## config.mk

```make
export PLATFORM = asap7
export DESIGN_NAME = id_ex_stage_reg
export DESIGN_NICKNAME = d
export VERILOG_FILES = /design/src/rtl/id_ex_stage_reg.sv
export SDC_FILE = /design/constraint.sdc
export NUM_CORES = 1
export LEC_CHECK = 0
export BUFFER_PORTS_ARGS = -buffer_cell BUFx2_ASAP7_75t_R
export CELL_PAD_IN_SITES_DETAIL_PLACEMENT = 1
export CELL_PAD_IN_SITES_GLOBAL_PLACEMENT = 1
export CORE_MARGIN = 1
export CORE_UTILIZATION = 38
export CORNER = TC
export DETAILED_ROUTE_END_ITERATION = 10
export HOLD_SLACK_MARGIN = 6.0
export PLACE_DENSITY = 0.93
export SYNTH_ARGS = -nofsm -noshare
export SYNTH_HDL_FRONTEND = slang
export SYNTH_SLANG_ARGS = --single-unit
```

## constraint.sdc

```tcl
# times in ps, capacitances in fF
create_clock -name clk -period 310 [get_ports clk]
set_input_delay 31 -clock clk [delete_from_list [all_inputs] [get_ports clk]]
set_output_delay 31 -clock clk [all_outputs]
set_load 5 [all_outputs]
```

## src/rtl/id_ex_stage_reg.sv

```systemverilog
// ---------------------------------------------------------------------------
// id_ex_stage_reg -- ID/EX pipeline register for the 5-stage RV32I core.
//
// Captures decode-stage control/data every clock. The hazard unit can hold
// the stage (StallE) or replace its contents with a bubble (FlushE). PCSrcE
// is resolved combinationally from the registered E fields and the live ALU
// flags. Two saturating counters record stall and bubble cycles for perf
// debug.
//
// Priority at each rising edge: rst > FlushE > StallE > normal load.
//
// Ports:
//   clk, rst            clock (rising edge), synchronous active-high reset
//   StallE, FlushE      hazard-unit hold / bubble insert
//   *D inputs           decode-stage control, data and register addresses
//   ZeroE, LtE, LtuE    EX-stage ALU flags for the current EX instruction
//   *E outputs          registered copies of the D inputs, plus ValidE
//   PCSrcE              fetch redirect (combinational)
//   StallCnt, BubbleCnt saturating performance counters
//
// Optional feature: define BRANCH_FUNCT3_EN to decode the branch condition
// from funct3E (BEQ/BNE/BLT/BGE/BLTU/BGEU). When undefined, every branch
// uses BEQ semantics (take = ZeroE) and LtE/LtuE are ignored.
// ---------------------------------------------------------------------------
module id_ex_stage_reg #(
    parameter int XLEN      = 32,
    parameter int REG_AW    = 5,
    parameter int ALUCTRL_W = 4,
    parameter int CNT_W     = 16
) (
    input  logic                 clk,
    input  logic                 rst,
    input  logic                 StallE,
    input  logic                 FlushE,
    input  logic                 ValidD,
    input  logic                 RegWriteD,
    input  logic                 MemWriteD,
    input  logic                 JumpD,
    input  logic                 BranchD,
    input  logic                 ALUSrcD,
    input  logic [1:0]           ResultSrcD,
    input  logic [ALUCTRL_W-1:0] ALUControlD,
    input  logic [2:0]           funct3D,
    input  logic [XLEN-1:0]      PCD,
    input  logic [XLEN-1:0]      ImmExtD,
    input  logic [XLEN-1:0]      PCPlus4D,
    input  logic [XLEN-1:0]      RD1D,
    input  logic [XLEN-1:0]      RD2D,
    input  logic [REG_AW-1:0]    Rs1D,
    input  logic [REG_AW-1:0]    Rs2D,
    input  logic [REG_AW-1:0]    RdD,
    input  logic                 ZeroE,
    input  logic                 LtE,
    input  logic                 LtuE,
    output logic                 RegWriteE,
    output logic                 MemWriteE,
    output logic                 JumpE,
    output logic                 BranchE,
    output logic                 ALUSrcE,
    output logic                 ValidE,
    output logic [1:0]           ResultSrcE,
    output logic [ALUCTRL_W-1:0] ALUControlE,
    output logic [2:0]           funct3E,
    output logic [XLEN-1:0]      PCE,
    output logic [XLEN-1:0]      ImmExtE,
    output logic [XLEN-1:0]      PCPlus4E,
    output logic [XLEN-1:0]      RD1E,
    output logic [XLEN-1:0]      RD2E,
    output logic [REG_AW-1:0]    Rs1E,
    output logic [REG_AW-1:0]    Rs2E,
    output logic [REG_AW-1:0]    RdE,
    output logic                 PCSrcE,
    output logic [CNT_W-1:0]     StallCnt,
    output logic [CNT_W-1:0]     BubbleCnt
);

    typedef struct packed {
        logic                 valid;
        logic                 reg_write;
        logic                 mem_write;
        logic                 jump;
        logic                 branch;
        logic                 alu_src;
        logic [1:0]           result_src;
        logic [ALUCTRL_W-1:0] alu_control;
        logic [2:0]           funct3;
        logic [XLEN-1:0]      pc;
        logic [XLEN-1:0]      imm_ext;
        logic [XLEN-1:0]      pc_plus4;
        logic [XLEN-1:0]      rd1;
        logic [XLEN-1:0]      rd2;
        logic [REG_AW-1:0]    rs1;
        logic [REG_AW-1:0]    rs2;
        logic [REG_AW-1:0]    rd;
    } stage_t;

    localparam logic [CNT_W-1:0] CNT_MAX = '1;

    stage_t           stage_d, stage_q;
    logic [CNT_W-1:0] stall_cnt_d, stall_cnt_q;
    logic [CNT_W-1:0] bubble_cnt_d, bubble_cnt_q;
    logic             take;

    always_comb begin
        stage_d      = stage_q;
        stall_cnt_d  = stall_cnt_q;
        bubble_cnt_d = bubble_cnt_q;
        if (FlushE) begin
            // A bubble clears data fields too, so waveforms stay readable.
            stage_d = '0;
            if (bubble_cnt_q != CNT_MAX) bubble_cnt_d = bubble_cnt_q + 1'b1;
        end else if (StallE) begin
            if (stall_cnt_q != CNT_MAX) stall_cnt_d = stall_cnt_q + 1'b1;
        end else begin
            stage_d.valid       = ValidD;
            stage_d.reg_write   = RegWriteD;
            stage_d.mem_write   = MemWriteD;
            stage_d.jump        = JumpD;
            stage_d.branch      = BranchD;
            stage_d.alu_src     = ALUSrcD;
            stage_d.result_src  = ResultSrcD;
            stage_d.alu_control = ALUControlD;
            stage_d.funct3      = funct3D;
            stage_d.pc          = PCD;
            stage_d.imm_ext     = ImmExtD;
            stage_d.pc_plus4    = PCPlus4D;
            stage_d.rd1         = RD1D;
            stage_d.rd2         = RD2D;
            stage_d.rs1         = Rs1D;
            stage_d.rs2         = Rs2D;
            stage_d.rd          = RdD;
        end
    end

    always_ff @(posedge clk) begin
        if (rst) begin
            stage_q      <= '0;
            stall_cnt_q  <= '0;
            bubble_cnt_q <= '0;
        end else begin
            stage_q      <= stage_d;
            stall_cnt_q  <= stall_cnt_d;
            bubble_cnt_q <= bubble_cnt_d;
        end
    end

`ifdef BRANCH_FUNCT3_EN
    always_comb begin
        take = 1'b0;
        unique case (stage_q.funct3)
            3'b000:  take = ZeroE;
            3'b001:  take = ~ZeroE;
            3'b100:  take = LtE;
            3'b101:  take = ~LtE;
            3'b110:  take = LtuE;
            3'b111:  take = ~LtuE;
            default: take = 1'b0;
        endcase
    end
`else
    logic unused_lt_flags;
    assign unused_lt_flags = LtE ^ LtuE;
    assign take            = ZeroE;
`endif

    // Gated by ValidE so reset state and flushed bubbles never redirect.
    assign PCSrcE = stage_q.valid & (stage_q.jump | (stage_q.branch & take));

    assign ValidE      = stage_q.valid;
    assign RegWriteE   = stage_q.reg_write;
    assign MemWriteE   = stage_q.mem_write;
    assign JumpE       = stage_q.jump;
    assign BranchE     = stage_q.branch;
    assign ALUSrcE     = stage_q.alu_src;
    assign ResultSrcE  = stage_q.result_src;
    assign ALUControlE = stage_q.alu_control;
    assign funct3E     = stage_q.funct3;
    assign PCE         = stage_q.pc;
    assign ImmExtE     = stage_q.imm_ext;
    assign PCPlus4E    = stage_q.pc_plus4;
    assign RD1E        = stage_q.rd1;
    assign RD2E        = stage_q.rd2;
    assign Rs1E        = stage_q.rs1;
    assign Rs2E        = stage_q.rs2;
    assign RdE         = stage_q.rd;
    assign StallCnt    = stall_cnt_q;
    assign BubbleCnt   = bubble_cnt_q;

endmodule

```

# After elaboration in Yosys (flattened, before gate mapping)
# Index checks and enable logic that the tools add are counted.
op_classes:
  n_addsub: 2
  eq_ne: 2
  n_bitwise: 4
  reduce_logical: 3
op_table:
  columns: ["cell", "count"]
  rows:
  - ["16-bit by 1-bit adder with 16-bit output (second input constant)", 2]
  - ["16-bit != test (second input constant)", 2]
  - ["3-bit AND reduction", 1]
  - ["1-bit AND", 2]
  - ["2-bit AND reduction", 1]
  - ["2-bit OR reduction", 1]
  - ["1-bit inverter", 1]
  - ["1-bit bitwise OR", 1]
totals:
  regBits: 222
  input_bits: 197
  out_inout_bits: 223
  elab_cells: 30

# Depth between registers and ports, before layout
# Gate-level depths: netlist of the first run.
logic_depth:
  ltp_word: 3
  depth_mapped: 6
  depth_no_buf: 4

# Least setup slack after synthesis of the first run
# Ideal clock, no wire load.
synth_path:
  path_type: "register to register"
  startpoint: "reg stall_cnt_q[2], in the netlist StallCnt[2]"
  endpoint: "reg stall_cnt_q[11], in the netlist StallCnt[11]"
  setup_ps: 21.5
  arrival_time_ps: 246.9
  required_time_ps: 288.5
  path_slack_ps: 41.6
  path_stages_with_launch: 6
  path_buffers: 1
  synth_period_minus_slack_ps: 268.4
  cell_sequence: "DFFHQNx1 > OR4x1 > OR4x1 > BUFx3 > OR5x1 > OAI21x1"
synth_between:
  elab_chain_len: 2
  elab_cells_between_ends: 3
  cone_classes: "add/sub: 1; eq/ne: 1; reduce/logical: 1"
synth_rtl:
  columns: ["item", "line_no", "source"]
  rows:
  - ["start: declaration", "100", "logic [CNT_W-1:0] stall_cnt_d, stall_cnt_q;"]
  - ["start signal: assignment", "142", "stall_cnt_q <= stall_cnt_d;"]
  - ["parallel branches: the longest is 2 deep, another holds 16-bit by 1-bit adder with 16-bit output", null, null]
# Several ways; the timed one is not identified.
# A chain may end at the register's enable or synchronous reset.

# Final worst setup path of the first run
layout_path:
  startpoint: "reg bubble_cnt_q[14], in the netlist BubbleCnt[14]"
  endpoint: "reg bubble_cnt_q[6], in the netlist BubbleCnt[6]"
layout_between:
  elab_chain_len: 2
layout_rtl:
  columns: ["item", "line_no", "source"]
  rows:
  - ["start: declaration", "101", "logic [CNT_W-1:0] bubble_cnt_d, bubble_cnt_q;"]
  - ["start signal: assignment", "143", "bubble_cnt_q <= bubble_cnt_d;"]
  - ["16-bit != test", "111", "if (bubble_cnt_q != CNT_MAX) bubble_cnt_d = bubble_cnt_q + 1'b1;"]
  - ["2-bit AND reduction (no source line)", null, null]
# No other way between the ends.

==> results of run 1 <==
[report_power, final]
| part | leakage (nW) | switching (mW) | internal, mW |
|---|---|---|---|
| logic | 134 | 0.186 | 0.195 |
| clock network | 8.06 | 0.315 | 0.362 |
| registers | 49.4 | 0.0124 | 0.886 |
[flip-flops by register name, summed over array words and instances, names as in the netlist]
name         count
StallCnt        16
ValidE           1
RD1E            32
BubbleCnt       16
PCE             32
RD2E            32
Rs2E             5
Rs1E             5
BranchE          1
ResultSrcE       2
RdE              5
ImmExtE         32
RegWriteE        1
ALUSrcE          1
MemWriteE        1
JumpE            1
PCPlus4E        32
ALUControlE      4
funct3E          3
[synth_stat cells (all sizes together), types with 5 or more instances]
master / instances / area, um2
DFFHQN: 222 / 64.7
BUF: 70 / 5.26
AO21: 18 / 1.57
OA211: 196 / 22.9
OA21: 5 / 0.510
NOR2: 12 / 1.05
NOR3: 8 / 1.28
NAND2: 10 / 0.875
AND4: 5 / 0.510
OR2: 195 / 17.1
OR3: 11 / 0.962
OAI21: 5 / 0.583
OR4: 12 / 1.25
AND3: 17 / 1.49
INV: 226 / 9.90
[cell families (layout without fill, tap and decap cells)]
| logic type | after synthesis | after routing |
|---|---|---|
| AOI/OAI and AO/OA | 234 | 234 |
| buffers and inverters | 296 | 1101 |
| DFF | 222 | 222 |
| and+or+nand+nor | 281 | 281 |
[routing by layer]
metal  track usage [%]  share of wire, %
M7                   0                 0
M6                   0                 0
M5                6.25               7.2
M4                4.30               9.6
M3                32.0                54
M2                24.2                29
[critical path, stage by stage (launching register included)]
cell and delay, ps:
DFFHQNx1 69, OR4x1 60, OR4x1 75, NAND2x1 35
OA211x2 34
[through the flow]
step | power [mW] | hold WS [ps]
after floorplan | 1.11 | 43.1
after global placement | 1.20 | 55.5
final | 1.95 | 13.6
after detailed placement | 1.20 | 56.6
after global routing | 1.99 | 8.67
after CTS | 1.91 | -17.4
[final timing paths]
path | end | slack [ps]
worst max register to register | BubbleCnt[6]$_SDFFE_PP0P_ | 22
worst min register to register | BubbleCnt[15]$_SDFFE_PP0P_ | 59
worst max-delay path | BubbleCnt[6]$_SDFFE_PP0P_ | 22
worst min-delay path | StallCnt[14]$_SDFFE_PP0P_ | 14
[layout make-up]
type                       instances  area share [%]
tap                              136            1.99
sequential                       222            32.5
clock inverter                     1          0.0512
timing repair buffer             830            30.8
multi-input combinational        515            26.6
clock buffer                      44            3.08
inverter                         226            4.99
[what timing repair did]
item	in CTS	in global routing
setup buffers	0	0
hold endpoints to repair	204	40
hold buffers	318	80
resized for setup	0	0
[placed cells by master, fill, tap and decap left out, drive strengths merged]
cell type and count:
AND5 4, AND2 3, NOR2 12, OA31 2, OA211 196, AOI211 1, OA21 5, AO21 18
AO31 3, AND3 17, OR2 195, OR5 4, DFFHQN 222, OAI21 5, OR3 11, NOR3 8
OR4 12, BUF 874, AND4 5, OAI22 1, AOI21 3, NAND2 10, INV 227
==> results.py, run 1 <==
metrics = {
    "critical_path": {
        "worstPathArrival_ps": 375,
        "critPathLaunchType": "flip-flop",
        "worst-r2r-cell-count": 4,
        "endpoint_kind": "flip-flop",
        "r2r-start": "BubbleCnt[14]$_SDFFE_PP0P_",
        "startpoint": "BubbleCnt[14]$_SDFFE_PP0P_",
        "critPathKind": "reg2reg",
        "path_max_fanout": 10,
        "required_ps": 397,
    },
    "synthesis": {
        "synth_comb_area_leader": "compound AO/OA/AOI/OAI gates",
        "synth_compound_area_share_pct": 20.6,
        "yosys.area_share.simple_pct": 19.3,
        "syn_area_per_cell_um2": 0.129,
        "synth_xor_area_share_pct": 0,
        "ys_seq_elements": 222,
        "netlist_area_um2": 133,
        "synthFlopType": "DFFHQNx1",
        "syn-num-nets": 1230,
        "yosysWarnings": 1,
        "ys_types": 28,
        "synth_cells": 1033,
        "yosys.area_share.adder_pct": 0,
        "async_flop_share_pct": 0,
        "synth.yosys.seq_area_share_pct": 48.7,
    },
    "placed_design": {
        "finalWeightedCongestion": 0.571,
        "port_buffers": 417,
        "dp_hpwl_mm": 2.71,
        "dp.cells": 1531,
        "dp_slack_ps": 30.8,
        "placed_cell_area_um2": 164,
    },
    "sta": {
        "relSlewSlack_pct": 23.6,
        "worst_pin_slew_ps": 245,
        "rsz0062_at_grt": "false",
        "period_minus_slack_ps": 288,
        "setup_tns_ps": 0,
        "skew_ps": 7.40,
        "report.final.slew_viol_count": 0,
        "finalCritPeriodShare_pct": 93.0,
        "maxClockFrequency_mhz": 3470,
        "setup_ws_ps": 21.7,
        "hold_violations": 0,
        "finalSetupViolations": 0,
    },
    "routing": {
        "ant_nets": 0,
        "first_iter_violations": 299,
        "drcViolationCount": 0,
        "wl_m2_mm": 1.58,
        "num_vias": 13300,
        "dr.pass1.iters": 4,
        "wire_per_inst_um": 2.77,
        "wirelength_mm": 5.47,
        "wl_m3_mm": 2.97,
        "dr_wl_m4_um": 527,
        "vias_per_cell": 6.73,
    },
    "floorplan": {
        "fp.dieW_um": 20.7,
        "start_util_pct": 38.9,
        "rows": 68,
        "die_h_um": 20.7,
        "fp.dieArea_um2": 429,
        "design.portCount": 420,
        "core_region_area_um2": 342,
    },
    "cells_and_area": {
        "num-nets-final": 2019,
        "seqCellArea_um2": 64.7,
        "syn_to_final_growth_pct": 50.0,
        "n_fill_cell": 2692,
        "final_area_um2": 199,
        "layout-drive-gt1-share_pct": 69.8,
        "multi_input_area_um2": 53.0,
        "diodes": 0,
        "final_core_util_pct": 58.3,
        "fin_cells": 1974,
    },
    "min_path": {
        "hp-class": "in2reg",
        "hp-start": "rst",
        "holdPathStages": 5,
    },
    "global_routing": {
        "grt_usage_pct": 13.8,
        "grt_pass1_wl_mm": 7.45,
        "grt_max_degree": 179,
        "first_global_vias": 13000,
        "grt.overflow.total": 0,
    },
    "status": {
        "status": "finished clean",
    },
    "pwr": {
        "vdd_ir_drop_max_mv": 4.31,
        "powerDensity_nw_per_um2": 9800,
        "power_leakage_nw": 191,
    },
    "clock_network": {
        "cts-root-buf": "BUFx4",
        "clk_pin_slew_ps": 17,
        "clock_latency_ps": 100,
        "clk_path_buf_depth": 3,
        "cts_tree": "done",
        "numCtsBuffers": 27,
        "htreeDepth": 1,
        "cts_sinks": 222,
    },
    "run": {
        "maxCapViolCount": 0,
    },
}
(Power assumes the default switching activity.)
==> run 2, diff against run 1 <==
==> constraint.sdc (replaced) <==
# times in ps, capacitances in fF
create_clock -name clk -period 310 [get_ports clk]
set_input_delay 62 -clock clk [delete_from_list [all_inputs] [get_ports clk]]
set_output_delay 62 -clock clk [all_outputs]
set_load 5 [all_outputs]
==> run 2 against run 1 <==
  * Die area unchanged
  * Worst setup slack worse by 9.2 ps
  * Routed wire length is 31% lower
  * Fmax shrank 3.1%
  * Cell count decreased by 19%
  * Clock-buffer cell count up 1
  * Via count is 19% lower
  * Register-to-register slack better by 7 ps
  * Sequential power about the same
  * Core utilization fell by 8.0 points
  * Sequential share of layout area up 5.2 points
  * Critical path depth did not move
==> results.py, run 2 (same netlist as run 1, synthesis figures left out) <==
metrics = {
    "sta": {
        "maxClockFrequency_mhz": 3360,
        "report.final.slew_viol_count": 0,
        "finalCritPeriodShare_pct": 96.0,
        "period_minus_slack_ps": 297,
        "worst_pin_slew_ps": 148,
        "skew_ps": 7.93,
        "relSlewSlack_pct": 53.8,
        "hold_violations": 0,
        "finalSetupViolations": 0,
        "whs_ps": 14.1,
        "setup_tns_ps": 0,
        "rsz0062_at_grt": "false",
    },
    "pwr": {
        "vdd_ir_drop_max_mv": 2.75,
        "sw_frac_of_total_pct": 24.6,
        "powerDensity_nw_per_um2": 10800,
        "seq_power_share_pct": 48.3,
        "clkPwrFrac_pct": 36.6,
        "p_total_mw": 1.86,
        "comb_power_share_pct": 15.2,
        "switchingPower_mw": 0.457,
        "p_int_mw": 1.40,
        "power_leakage_nw": 166,
    },
    "clock_network": {
        "cts-root-buf": "BUFx4",
        "cts_setup_buffers": 0,
        "cts_tree": "done",
        "numCtsBuffers": 27,
        "clock_latency_ps": 99,
        "clk_path_buf_depth": 3,
        "cts_sinks": 222,
        "clk_pin_slew_ps": 16,
        "htreeDepth": 1,
    },
    "global_routing": {
        "grt_max_degree": 74,
        "grt_pass1_wl_mm": 5.71,
        "grt.overflow.total": 0,
        "first_global_vias": 10700,
        "grt_usage_pct": 10.2,
    },
    "floorplan": {
        "die_h_um": 20.7,
        "fp.dieW_um": 20.7,
        "design.portCount": 420,
        "fp.dieArea_um2": 429,
        "rows": 68,
        "core_region_area_um2": 342,
        "start_util_pct": 38.9,
    },
    "critical_path": {
        "critPathLaunchType": "flip-flop",
        "critPathKind": "reg2out",
        "cp_cell_sequence": "INVx2 -> AO21x1 -> AND2x2 -> BUFx2",
        "endpoint_kind": "output port",
        "cp_top_family": "flip-flops",
        "required_ps": 248,
        "path_buf_inv": 2,
        "reg2reg_slack_ps": 29,
        "worstPathArrival_ps": 236,
        "max_stage_delay_ps": 54,
        "cpMaxStageDelayCell": "DFFHQNx1",
        "path_max_fanout": 3,
    },
    "cells_and_area": {
        "syn_to_final_growth_pct": 29.3,
        "layout_common_cells": "BUFx2 (427), INVx1 (223), DFFHQNx1 (222)",
        "layout-drive-gt1-share_pct": 62.0,
        "diodes": 0,
        "num-nets-final": 1637,
        "layout_commonest_cell": "BUFx2",
    },
    "routing": {
        "ant_nets": 0,
        "dr_wl_m4_um": 401,
        "drcViolationCount": 0,
        "wl_m3_mm": 1.74,
        "wl_m2_mm": 1.29,
        "first_iter_violations": 240,
        "num_vias": 10800,
        "wirelength_mm": 3.79,
        "dr.pass1.iters": 4,
        "vias_per_cell": 6.80,
        "wire_per_inst_um": 2.38,
    },
    "placed_design": {
        "dp_hpwl_mm": 2.82,
        "port_buffers": 417,
        "finalWeightedCongestion": 0.571,
    },
    "status": {
        "status": "finished clean",
    },
    "min_path": {
        "hp-class": "in2reg",
    },
    "run": {
        "maxCapViolCount": 0,
    },
}
run 2: timing repair:
item	in CTS	in global routing
gates resized for setup	0	1
hold buffers	2	0
endpoints found under the hold margin	2	0
endpoints found under the setup margin	0	1
run 2: worst reg2reg max path, stage by stage, from the launching register on:
cell	delay, ps
DFFHQNx1	66
OR4x2	62
OR4x1	74
NAND2x1	34
OA211x2	31
run 2: routing by layer:
| metal | part of all wire [%] | vias to the layer above | track usage, % |
|---|---|---|---|
| M7 | 0 | - | 0 |
| M6 | 0 | 0 | 0 |
| M5 | 9.7 | 0 | 5.56 |
| M4 | 11 | 324 | 3.94 |
| M3 | 46 | 765 | 20.1 |
| M2 | 34 | 5570 | 20.8 |
| M1 | - | 4162 | - |
run 2: final timing paths:
path,startpoint,depth (start not counted),endpoint
max,JumpE$_SDFFE_PP0N_,4,PCSrcE
min,FlushE,3,StallCnt[6]$_SDFFE_PP0P_
max reg2reg,BubbleCnt[10]$_SDFFE_PP0P_,4,BubbleCnt[6]$_SDFFE_PP0P_
min reg2reg,BubbleCnt[15]$_SDFFE_PP0P_,1,BubbleCnt[15]$_SDFFE_PP0P_
run 2: final cells by class:
cell class | instances | area, um2
well taps | 136 | 3.97
repair buffers | 448 | 33.8
clock buffers | 45 | 6.47
inverters | 226 | 9.96
flip-flops and latches | 222 | 64.7
multi-input cells | 515 | 53.0
fillers | 2346 | 170
run 2: metrics by stage:
stage	instance area, um2	std cells	setup WS [ps]	utilization, %
4_1_cts	172	1592	7.23	50.3
5_1_grt	172	1592	2.30	50.3
6_report	172	1592	12.5	50.3
3_5_place_dp	165	1545	29.2	48.3
2_1_floorplan	133	1033	41.6	-
3_3_place_gp	165	1545	35.1	48.3
run 2: power groups by stage:
stage / clock network (mW) / registers, mW / logic, mW
CTS: 0.687 / 0.897 / 0.283
detailed placement: 0 / 0.923 / 0.281
global route: 0.716 / 0.897 / 0.293
finish: 0.679 / 0.897 / 0.282
global placement: 0 / 0.923 / 0.277
floorplan: 0 / 0.922 / 0.188
==> run 3, diff against run 2 <==
--- a/config.mk
+++ b/config.mk
@@ -14,6 +14,7 @@
 export DETAILED_ROUTE_END_ITERATION = 10
 export HOLD_SLACK_MARGIN = 6.0
 export PLACE_DENSITY = 0.93
+export SETUP_SLACK_MARGIN = 30.0
 export SYNTH_ARGS = -nofsm -noshare
 export SYNTH_HDL_FRONTEND = slang
 export SYNTH_SLANG_ARGS = --single-unit
==> run 3 against run 2 <==
  * Total power is 0.29% higher
  * Highest routed layer unchanged
  * First-iteration DRC count is 28% higher
  * Non-clock buffer count is 35 higher
  * Critical endpoint unchanged
  * Worst hold slack better by 0.68 ps
  * Final area is 2.4% higher
  * Clock power hardly changed
  * Routed wire length is 4.8% higher
  * Combinational power is 1% higher
  * Clock skew is 0.11 ps higher
  * Sequential share of layout area is 0.88 points lower
==> results.py, run 3 (same netlist as run 1, synthesis figures left out) <==
metrics = {
    "status": {
        "status": "finished clean",
    },
    "cells_and_area": {
        "fin_cells": 1627,
        "layout-drive-gt1-share_pct": 63.9,
        "final_core_util_pct": 51.5,
        "n_fill_cell": 2342,
        "layout_common_cells": "BUFx2 (402), DFFHQNx1 (221), INVx1 (210)",
        "diodes": 0,
        "syn_to_final_growth_pct": 32.5,
        "num-nets-final": 1672,
        "final_area_um2": 176,
        "layout_commonest_cell": "BUFx2",
    },
    "floorplan": {
        "rows": 68,
        "start_util_pct": 38.9,
        "fp.dieArea_um2": 429,
        "die_h_um": 20.7,
        "fp.dieW_um": 20.7,
        "design.portCount": 420,
        "core_region_area_um2": 342,
    },
    "run": {
        "maxCapViolCount": 0,
    },
    "pwr": {
        "p_int_mw": 1.40,
        "sw_frac_of_total_pct": 24.7,
        "clkPwrFrac_pct": 36.5,
        "vdd_ir_drop_max_mv": 2.76,
        "switchingPower_mw": 0.459,
        "seq_power_share_pct": 48.1,
        "comb_power_share_pct": 15.4,
        "powerDensity_nw_per_um2": 10600,
        "p_total_mw": 1.86,
        "power_leakage_nw": 177,
    },
    "routing": {
        "dr.pass1.iters": 4,
        "first_iter_violations": 308,
        "ant_nets": 0,
        "wirelength_mm": 3.97,
        "num_vias": 11100,
        "wire_per_inst_um": 2.44,
        "drcViolationCount": 0,
        "vias_per_cell": 6.84,
    },
    "sta": {
        "relSlewSlack_pct": 55.7,
        "setup_ws_ps": 21.2,
        "setup_tns_ps": 0,
        "report.final.slew_viol_count": 0,
        "whs_ps": 14.8,
        "finalSetupViolations": 0,
        "maxClockFrequency_mhz": 3460,
        "finalCritPeriodShare_pct": 93.2,
        "worst_pin_slew_ps": 142,
        "rsz0062_at_grt": "true",
        "hold_violations": 0,
        "period_minus_slack_ps": 289,
        "skew_ps": 8.03,
    },
    "placed_design": {
        "dp_hpwl_mm": 2.82,
        "dp.cells": 1545,
        "finalWeightedCongestion": 0.571,
        "port_buffers": 417,
        "placed_cell_area_um2": 165,
        "dp_slack_ps": 29.2,
    },
    "clock_network": {
        "cts_tree": "done",
        "clk_pin_slew_ps": 17,
        "htreeDepth": 1,
        "clock_latency_ps": 99,
        "cts_sinks": 222,
        "numCtsBuffers": 27,
        "cts-root-buf": "BUFx4",
        "clk_path_buf_depth": 3,
    },
    "critical_path": {
        "critPathLaunchType": "flip-flop",
        "required_ps": 248,
        "worstPathArrival_ps": 227,
        "critPathKind": "reg2out",
        "path_max_fanout": 2,
        "endpoint_kind": "output port",
    },
    "global_routing": {
        "grt_pass1_wl_mm": 5.85,
        "first_global_vias": 10900,
        "grt_max_degree": 74,
        "grt.overflow.total": 0,
        "grt_usage_pct": 10.5,
    },
    "min_path": {
        "hp-class": "in2reg",
    },
}
[run 3: changes by cell type in the layout (fill, tap and decap cells not counted)]
cell,change
OR4x1,-2
DFFHQNx1,-1
BUFx2,-25
INVx1,-13
DFFHQNx2,+1
OR4x2,+2
BUFx6f,+8
INVx2,+11
BUFx3,+52
INVx3,+2
[run 3: power by group through the flow]
| stage | combinational [mW] | sequential, mW | clock [mW] |
|---|---|---|---|
| final | 0.286 | 0.896 | 0.680 |
| after global routing | 0.297 | 0.896 | 0.716 |
| after CTS | 0.286 | 0.897 | 0.687 |
| after detailed placement | 0.281 | 0.923 | 0 |
| after global placement | 0.277 | 0.923 | 0 |
| after floorplan | 0.188 | 0.922 | 0 |
[run 3: final timing paths]
path                                                  from                          to  slack [ps]  depth (start not counted)
worst max-delay path                    JumpE$_SDFFE_PP0N_                      PCSrcE          21                          4
worst min-delay path                               RD2D[4]        RD2E[4]$_SDFFE_PP0N_          15                          3
worst max register to register   StallCnt[11]$_SDFFE_PP0P_    StallCnt[1]$_SDFFE_PP0P_          34                          5
worst min register to register  BubbleCnt[15]$_SDFFE_PP0P_  BubbleCnt[15]$_SDFFE_PP0P_          58                          1
[run 3: area by class of cell]
class / instances / area (um2) / share of cell area, %
Timing Repair Buffer: 483 / 37.6 / 21.4
Inverter: 226 / 10.2 / 5.78
Sequential cell: 222 / 64.7 / 36.8
Multi-Input combinational cell: 515 / 53.1 / 30.1
Clock buffer: 45 / 6.47 / 3.68
Tap cell: 136 / 3.97 / 2.25
[run 3: critical path, cell delays in order, from the launching register on]
cell	delay (ps)
DFFHQNx1	54
INVx2	11
AO21x1	22
AND2x2	20
BUFx6f	19
[run 3: metal layers]
metal  up-vias  wire, um  GRT usage (%)
M1        4232         -              -
M2        5784      1320           21.1
M3         769      1860           20.9
M4         337       414           4.04
M5           0       378           5.64
M6           0         0              0
M7           -         0              0
[run 3: repair_timing]
item | CTS | global route
hold buffers | 2 | 0
gates resized for setup | 17 | 43
setup buffers | 20 | 15
setup endpoints to repair | 16 | 31
endpoints found under the hold margin | 2 | 0
pin swaps | 0 | 2
